[src/rtl/pixart_blob_decoder.sv]
// rtl/pixart_blob_decoder.sv - unpacks PixArt IR camera extended-mode read bursts into per-blob X/Y/size/present
module pixart_blob_decoder #(
    parameter int HEADER_BYTES = 1,
    parameter int NUM_BLOBS    = 4
) (
    input  logic                   clk_i,
    input  logic                   rst_ni,
    input  logic                   frame_start_i,
    input  logic                   byte_valid_i,
    input  logic [7:0]             byte_data_i,
    input  logic                   frame_end_i,
    output logic [10*NUM_BLOBS-1:0] blob_x_o,
    output logic [10*NUM_BLOBS-1:0] blob_y_o,
    output logic [4*NUM_BLOBS-1:0]  blob_size_o,
    output logic [NUM_BLOBS-1:0]    blob_present_o,
    output logic                   frame_valid_o,
    output logic                   frame_error_o,
    output logic [7:0]             frame_count_o
);

    localparam int HW = (HEADER_BYTES > 1) ? $clog2(HEADER_BYTES) : 1;
    localparam int BW = (NUM_BLOBS > 1) ? $clog2(NUM_BLOBS) : 1;

    typedef enum logic [1:0] {S_IDLE, S_HDR, S_DATA} state_t;

    // With no header the burst goes straight to blob data.
    localparam state_t START_STATE = (HEADER_BYTES == 0) ? S_DATA : S_HDR;

    state_t state_q, state_d;
    logic [HW-1:0] hdr_q, hdr_d;
    logic [1:0]    k_q, k_d;
    logic [BW-1:0] blob_q, blob_d;

    logic [10*NUM_BLOBS-1:0] xsh_q, xsh_d, ysh_q, ysh_d;
    logic [4*NUM_BLOBS-1:0]  ssh_q, ssh_d;
    logic [NUM_BLOBS-1:0]    psh_q, psh_d;

    logic [10*NUM_BLOBS-1:0] x_q, x_d, y_q, y_d;
    logic [4*NUM_BLOBS-1:0]  s_q, s_d;
    logic [NUM_BLOBS-1:0]    p_q, p_d;
    logic                    frame_valid_q, frame_valid_d;
    logic                    frame_error_q, frame_error_d;
    logic [7:0]              frame_count_q, frame_count_d;

    // Position the incoming byte is decoded at, after any restart/abort this cycle.
    state_t        eff_state;
    logic [HW-1:0] eff_hdr;
    logic [1:0]    eff_k;
    logic [BW-1:0] eff_blob;
    logic          commit;

    // State register and all shadow/visible registers; cleared asynchronously.
    always_ff @(posedge clk_i or negedge rst_ni) begin
        if (!rst_ni) begin
            state_q       <= S_IDLE;
            hdr_q         <= '0;
            k_q           <= '0;
            blob_q        <= '0;
            xsh_q         <= '0;
            ysh_q         <= '0;
            ssh_q         <= '0;
            psh_q         <= '0;
            x_q           <= '0;
            y_q           <= '0;
            s_q           <= '0;
            p_q           <= '0;
            frame_valid_q <= 1'b0;
            frame_error_q <= 1'b0;
            frame_count_q <= '0;
        end else begin
            state_q       <= state_d;
            hdr_q         <= hdr_d;
            k_q           <= k_d;
            blob_q        <= blob_d;
            xsh_q         <= xsh_d;
            ysh_q         <= ysh_d;
            ssh_q         <= ssh_d;
            psh_q         <= psh_d;
            x_q           <= x_d;
            y_q           <= y_d;
            s_q           <= s_d;
            p_q           <= p_d;
            frame_valid_q <= frame_valid_d;
            frame_error_q <= frame_error_d;
            frame_count_q <= frame_count_d;
        end
    end

    // Next state: commit wins over restart/abort, then the byte is decoded at the effective position.
    always_comb begin
        xsh_d         = xsh_q;
        ysh_d         = ysh_q;
        ssh_d         = ssh_q;
        psh_d         = psh_q;
        x_d           = x_q;
        y_d           = y_q;
        s_d           = s_q;
        p_d           = p_q;
        frame_valid_d = 1'b0;
        frame_error_d = 1'b0;
        frame_count_d = frame_count_q;
        eff_state     = state_q;
        eff_hdr       = hdr_q;
        eff_k         = k_q;
        eff_blob      = blob_q;

        commit = (state_q == S_DATA) && byte_valid_i && (k_q == 2'd2)
                 && (int'(blob_q) == NUM_BLOBS - 1);

        if (!commit) begin
            if (frame_start_i) begin
                frame_error_d = (state_q != S_IDLE);
                eff_state     = START_STATE;
                eff_hdr       = '0;
                eff_k         = '0;
                eff_blob      = '0;
            end else if (frame_end_i && (state_q != S_IDLE)) begin
                frame_error_d = 1'b1;
                eff_state     = S_IDLE;
                eff_hdr       = '0;
                eff_k         = '0;
                eff_blob      = '0;
            end
        end

        state_d = eff_state;
        hdr_d   = eff_hdr;
        k_d     = eff_k;
        blob_d  = eff_blob;

        if (byte_valid_i && (eff_state == S_HDR)) begin
            if (int'(eff_hdr) == HEADER_BYTES - 1) begin
                state_d = S_DATA;
                hdr_d   = '0;
            end else begin
                hdr_d = eff_hdr + 1'b1;
            end
        end else if (byte_valid_i && (eff_state == S_DATA)) begin
            for (int i = 0; i < NUM_BLOBS; i++) begin
                if (int'(eff_blob) == i) begin
                    case (eff_k)
                        2'd0: xsh_d[10*i +: 8] = byte_data_i;
                        2'd1: ysh_d[10*i +: 8] = byte_data_i;
                        default: begin
                            ysh_d[10*i+8 +: 2] = byte_data_i[7:6];
                            xsh_d[10*i+8 +: 2] = byte_data_i[5:4];
                            ssh_d[4*i +: 4]    = byte_data_i[3:0];
                            psh_d[i]           = !((xsh_q[10*i +: 8] == 8'hFF)
                                                   && (ysh_q[10*i +: 8] == 8'hFF)
                                                   && (byte_data_i == 8'hFF));
                        end
                    endcase
                end
            end
            if (eff_k == 2'd2) begin
                k_d    = 2'd0;
                blob_d = eff_blob + 1'b1;
            end else begin
                k_d = eff_k + 2'd1;
            end
        end

        if (commit) begin
            x_d           = xsh_d;
            y_d           = ysh_d;
            s_d           = ssh_d;
            p_d           = psh_d;
            frame_valid_d = 1'b1;
            frame_count_d = frame_count_q + 8'd1;
            state_d       = frame_start_i ? START_STATE : S_IDLE;
            hdr_d         = '0;
            k_d           = '0;
            blob_d        = '0;
        end
    end

    assign blob_x_o       = x_q;
    assign blob_y_o       = y_q;
    assign blob_size_o    = s_q;
    assign blob_present_o = p_q;
    assign frame_valid_o  = frame_valid_q;
    assign frame_error_o  = frame_error_q;
    assign frame_count_o  = frame_count_q;

endmodule
[config.mk]
export PLATFORM = asap7
export DESIGN_NAME = pixart_blob_decoder
export DESIGN_NICKNAME = d
export VERILOG_FILES = /design/src/rtl/pixart_blob_decoder.sv
export SDC_FILE = /design/constraint.sdc
export NUM_CORES = 1
export LEC_CHECK = 0
export ABC_AREA = 1
export BUFFER_PORTS_ARGS = -buffer_cell BUFx3_ASAP7_75t_R
export CORE_ASPECT_RATIO = 2
export CORE_MARGIN = 1.2
export CORE_UTILIZATION = 60
export CORNER = BC
export CTS_CLUSTER_SIZE = 28
export DETAILED_ROUTE_END_ITERATION = 7
export PLACE_DENSITY_LB_ADDON = 0.15
export SYNTH_ARGS = -nofsm -noshare
export SYNTH_HDL_FRONTEND = slang
export SYNTH_SLANG_ARGS = --single-unit
[constraint.sdc]
# times in ps, capacitances in fF
create_clock -name clk_i -period 345 [get_ports clk_i]
set_input_delay 69 -clock clk_i [delete_from_list [all_inputs] [get_ports clk_i]]
set_output_delay 69 -clock clk_i [all_outputs]
set_load 1 [all_outputs]
Word level (Yosys, flattened, before mapping)
Index checks and enable logic that the tools add are counted.
- add/sub/neg operators: 4
- equality and inequality tests: 19
- muxes and demuxes: 79
- reduce and logical (&&, ||, !) cells: 22
- operators with widths (cell ; number):
    $mux 40 ; 4
    $mux 10 ; 8
    $eq 8x8->1 const B ; 9
    $mux 8 ; 8
    $mux 2 ; 28
    $mux 4 ; 10
    $mux 16 ; 2
    $mux 1 ; 19
    $logic_and 1x1->1 ; 14
    $eq 2x2->1 const B ; 6
    $add 8x1->8 const B ; 1
    $eq 2x1->1 const B ; 4
    $add 2x1->2 const B ; 2
    $logic_not 1->1 ; 4
    $logic_not 2->1 ; 2
    $reduce_bool 2->1 ; 1
    $reduce_or 2->1 ; 1
    $add 1x1->1 const B ; 1
- flip-flop bits (word level): 217
- bits of input ports: 13
- output and inout port bits: 110
- logic and storage cells: 139

Logic depth before layout (Yosys ltp)
- depth after elaboration: 11
- depth in mapped cells: 12
- mapped depth without buffers: 10

Worst setup path after synthesis
No wires, ideal clock.
- path kind: input port to flip-flop
- from: input port frame_start_i
- to: register s_q[4], in the netlist blob_size_o[4]
- arrival time: 233.5 ps
- required time: 329.8 ps
- path slack: 96.3 ps
- cell stages on the path: 9
- buffers on the path: 1
- cell sequence: INVx1 NAND2x1 NOR2x1 NOR2x1 NOR2x2 BUFx6f NAND2x2 OAI21x1 AOI21x1
- longest elaborated chain between the ends: 8
- elaborated cells between the ends (all ways): 18
- RTL lines (item ; line ; text):
    start, declared ; 8 ; input logic frame_start_i,
    $mux 2 ; 111 ; if (frame_start_i) begin
    $mux 2 ; 110 ; if (!commit) begin
    $eq 2x1->1 or $logic_not 2->1 (tied branches) ; 141 ; case (eff_k)
    $reduce_or 2->1 (no source line) ; - ;
    $mux 4 ; 141 ;
    $mux 4 ; 140 ; if (int'(eff_blob) == i) begin
    $mux 16 ; 138 ; end else if (byte_valid_i && (eff_state == S_DATA)) begin
    $mux 16 * ; 131 ; if (byte_valid_i && (eff_state == S_HDR)) begin
    end signal, assigned ; 65 ; s_q <= '0;
    end signal, assigned ; 81 ; s_q <= s_d;
    end, declared ; 39 ; logic [4*NUM_BLOBS-1:0] s_q, s_d;
Every way passes the cells marked *; elsewhere a longest branch is shown, timed or not.
A chain may end at the register's enable or synchronous reset.

Worst setup path in the final report
- from: register k_q[1]
- to: register x_q[9], in the netlist blob_x_o[9]
- longest elaborated chain between the ends: 10
- elaborated cells between the ends (all ways): 20
- RTL lines (item ; line ; text):
    start, declared ; 31 ; logic [1:0] k_q, k_d;
    start signal, assigned ; 73 ; k_q <= k_d;
    $eq 2x2->1 ; 107 ; commit = (state_q == S_DATA) && byte_valid_i && (k_q == 2'd2)
    $logic_and 1x1->1 ; 107 ;
    $logic_and 1x1->1 ; 108 ; && (int'(blob_q) == NUM_BLOBS - 1);
    $mux 2 ; 110 ;
    $eq 2x1->1 or $logic_not 2->1 (tied branches) ; 141 ;
    $reduce_or 2->1 (no source line) ; - ;
    $mux 2 ; 141 ;
    $mux 10 ; 140 ;
    $mux 40 ; 138 ;
    $mux 40 ; 131 ;
    end signal, assigned ; 63 ; x_q <= '0;
    end signal, assigned ; 79 ; x_q <= x_d;
    end, declared ; 38 ; logic [10*NUM_BLOBS-1:0] x_q, x_d, y_q, y_d;
Parallel ways exist; a longest one is shown, timed or not.

==> flow_results.org <==
** Outcome
- Outcome :: complete, no violations

** Clock tree
- CTS saw 217 sinks.
- Number of setup buffers added after CTS :: 0
- Clock buffer count from CTS :: 12
- Gates resized, CTS repair :: 0
- The clock passes through at most 3 buffers.
- After clock tree synthesis, the flow added hold-fix buffers numbering 0.
- Number of levels the H-tree was split into :: 1
- CTS Root Cell :: BUFx8_ASAP7_75t_R
- Later-pin clock latency in the skew report :: 64 ps
- TritonCTS built the clock tree.
- After clock tree synthesis, the clock-pin slew on the worst setup and hold paths is 23 ps.

** Synth
- Counting every instance in the synthesized netlist gives 1095.
- By count the netlist is led by INVx1_ASAP7_75t_R, DFFASRHQNx1_ASAP7_75t_R, OAI21x1_ASAP7_75t_R.
- Area share of the largest cell type after synthesis :: 50.8%
- In the synthesized netlist the async set-or-reset flop fraction comes to 100%.
- In this run, synthesis produced a sequential element count of 217.
- Summed over all instances, the cell type with the most area after synthesis is DFFASRHQNx1_ASAP7_75t_R.
- Synthesized area divided by synthesized cell count :: 0.148 sq um
- Count of different cell masters after synthesis :: 25
- Netlist area before placement :: 162 sq um
- Sequential cells were found to cover 50.8% of the synthesized design area.
- Area contributors post-synth :: DFFASRHQNx1_ASAP7_75t_R, OAI21x1_ASAP7_75t_R, AOI21x1_ASAP7_75t_R
- Post-synth top flop :: DFFASRHQNx1_ASAP7_75t_R
- The most common cell in the synthesized netlist is INVx1_ASAP7_75t_R.
- For this run, the number of Yosys warnings is 1.

** Die
- Core footprint :: 265 sq um
- Die footprint :: 359 sq um
- Number of I/O pins :: 123
- Die Span Y :: 25.6 um
- Die span in x :: 14.0 um
- Effective utilization at floorplan :: 61.1%
- Rows :: 85

** Layout
- Number of diodes :: 0
- Post-route standard cell area excluding fillers :: 189 sq um
- For this run, the share of the core covered by cells in the final layout is 71.1%.
- Non-filler cells, final :: 1582
- Cells with a size suffix above 1 make up 13.7% of the layout.
- Nets :: 1421
- From synthesis to final layout, the design area changed by 16.4%.

** Worst setup path
- Capture point of the worst reg-to-reg path :: blob_x_o[9]
- In this design, the stage delay of the slowest critical-path cell is 68 ps.
- Cells along the critical path :: NOR2x1, NAND2x1, NOR2x2, BUFx6f, BUFx6f, NOR2x1, AOI21x1
- Setup slack of the worst register-to-register path :: 20 ps
- Destination of the critical timing path :: blob_x_o[9]
- Reg2reg path depth :: 7
- Data on the critical path is required at its endpoint by 388 ps.
- Slowest cell on the critical path :: DFFASRHQNx1_ASAP7_75t_R
- Critical path origin :: k_q[1]
- Max Fanout on Critical Path :: 58
- Crit path arrival time :: 368 ps
- The worst setup path is launched from a flop.
- Type of destination of the critical path :: flop
- In this run the critical register-to-register path is launched from k_q[1].
- The worst setup path is of the flop to flop kind.

** Detailed routing
- Routed wire length per instance :: 2.01 um
- For this run, the detailed router's first-pass iteration total came to 3.
- In this run the remaining antenna-violating nets after routing total 0.
- Wire segments on M4 add up to 264 um in the final route.
- Wires add up to 3170 um.
- Using the TritonRoute via totals, the vias-per-cell ratio works out to 6.41.
- Starting DRT DRC Count :: 211
- Detailed routing inserted a total of 10100 vias.
- Sum of M3 wire segment lengths after detailed routing :: 1820 um
- For this block, wires on M2 add up to 1010 um.
- For this run, design rule violations remaining after detail routing come to 0.

** Timing
- Timing would allow up to 3080 MHz.
- Setup WS post-layout :: 20.0 ps
- Worst clock skew :: 8.78 ps
- Number of endpoints failing setup at the final stage :: 0
- RSZ-0062 raised after global routing :: false
- The count of pins over their slew limit is 0.
- Number of failing hold endpoints at the final stage :: 0
- The worst path uses 94.2% of the clock period.
- Tightest Pin Transition :: 311 ps
- The worst pin sits at a relative slew slack of 2.79%.
- Across all hold checks on the routed design, the worst slack comes to 27.8 ps.
- Accumulated negative setup slack :: 0 ps
- Final worst path period need :: 325 ps

** Placement
- The congestion estimate from routability-driven global placement came to 0.602.
- After detailed placement, the design holds a cell count of 1564.
- Detailed placement finished with a half-perimeter wire length of 2350 um.
- Setup WS pre-CTS :: 52.8 ps
- In this run the cell area measured after placement is 184 sq um.
- Buffers on Ports :: 122

** Global route
- First-pass GRT wire length :: 5040 um
- Via count of the first global-routing pass :: 9641
- After global routing the overflow that remains totals 0.
- Largest net degree at the start of global routing :: 94
- In the global route stage, overall resource usage came out at 11.0%.

** Min path
- Class of the worst hold path :: input port to async pin

** Power
- Power density over cell area :: 7920 nW/um^2
- Max IR drop VDD :: 3810 uV
- The analysis attributes to cell leakage a power of 97.7 nW.
- The design draws 1.49 mW.

** Job
- Maximum Capacitance Violations :: 0
[sequential cells by signal, indices dropped and copies added (netlist names)]
name / flops
blob_size_o: 16
k_q: 2
frame_error_o: 1
state_q: 2
ysh_q: 40
frame_valid_o: 1
xsh_q: 40
blob_x_o: 40
frame_count_o: 8
blob_y_o: 40
blob_q: 2
ssh_q: 16
blob_present_o: 4
psh_q: 4
hdr_q: 1
[worst max-delay path, delay by kind of cell, from the launching register on]
| family | cells | cell delay (ps) |
|---|---|---|
| AO/OA/AOI/OAI | 1 | 13 |
| buffers and inverters | 2 | 74 |
| flip-flops | 1 | 68 |
| AND/OR/NAND/NOR | 4 | 69 |
[power breakdown]
part	internal (mW)	total, mW	switching [mW]
registers	0.680	0.695	0.0144
logic	0.0296	0.126	0.0960
clock network	0.347	0.674	0.327
[kinds of logic after synthesis]
family | count (synthesis) | synth area share, %
buffers and inverters | 289 | 9.37
DFF | 217 | 50.8
other | 1 | 0.0270
and+or+nand+nor | 324 | 20.7
AOI/OAI and AO/OA | 255 | 18.3
xor gates and xnor gates | 9 | 0.891
[cells in the final DEF (no fill, tap or decap), drive strengths merged, types with 4 or more instances in the layout]
| master | n |
|---|---|
| TIEHI | 217 |
| AND4 | 5 |
| DFFASRHQN | 217 |
| AND2 | 4 |
| AOI21 | 106 |
| OAI21 | 142 |
| NAND3 | 52 |
| OR4 | 8 |
| NOR2 | 142 |
| INV | 233 |
| BUF | 157 |
| AO21 | 5 |
| XOR2 | 9 |
| NAND2 | 109 |
[layer usage]
layer	vias up	GRT usage (%)	share of wire [%]
M4	74	2.02	8.3
M7	-	0	0
M6	0	0	0
M2	5802	22.7	32
M5	0	2.09	2.3
M1	3744	-	-
M3	513	26.1	57
[layout make-up]
class / instances / area, sq um
Inverter: 231 / 10.2
Sequential cell: 217 / 82.3
Clock buffer: 16 / 4.21
Clock inverter: 2 / 0.292
Fill cell: 1405 / 76.6
Timing Repair Buffer: 141 / 12.7
Tap cell: 170 / 4.96
Multi-Input combinational cell: 588 / 64.6
Tie cell: 217 / 9.49
[worst min path at each step]
| stage | startpoint | end | cells after the start |
|---|---|---|---|
| after global routing | frame_end_i | state_q[0] | 3 |
| after global placement | ssh_q[12] | ssh_q[12] | 3 |
| after CTS | frame_end_i | state_q[0] | 3 |
| after floorplan | psh_q[1] | psh_q[1] | 3 |
| after detailed placement | xsh_q[39] | xsh_q[39] | 3 |
| final | rst_ni | xsh_q[3] | 1 |
No activity file was read; power rests on OpenSTA's default activity.
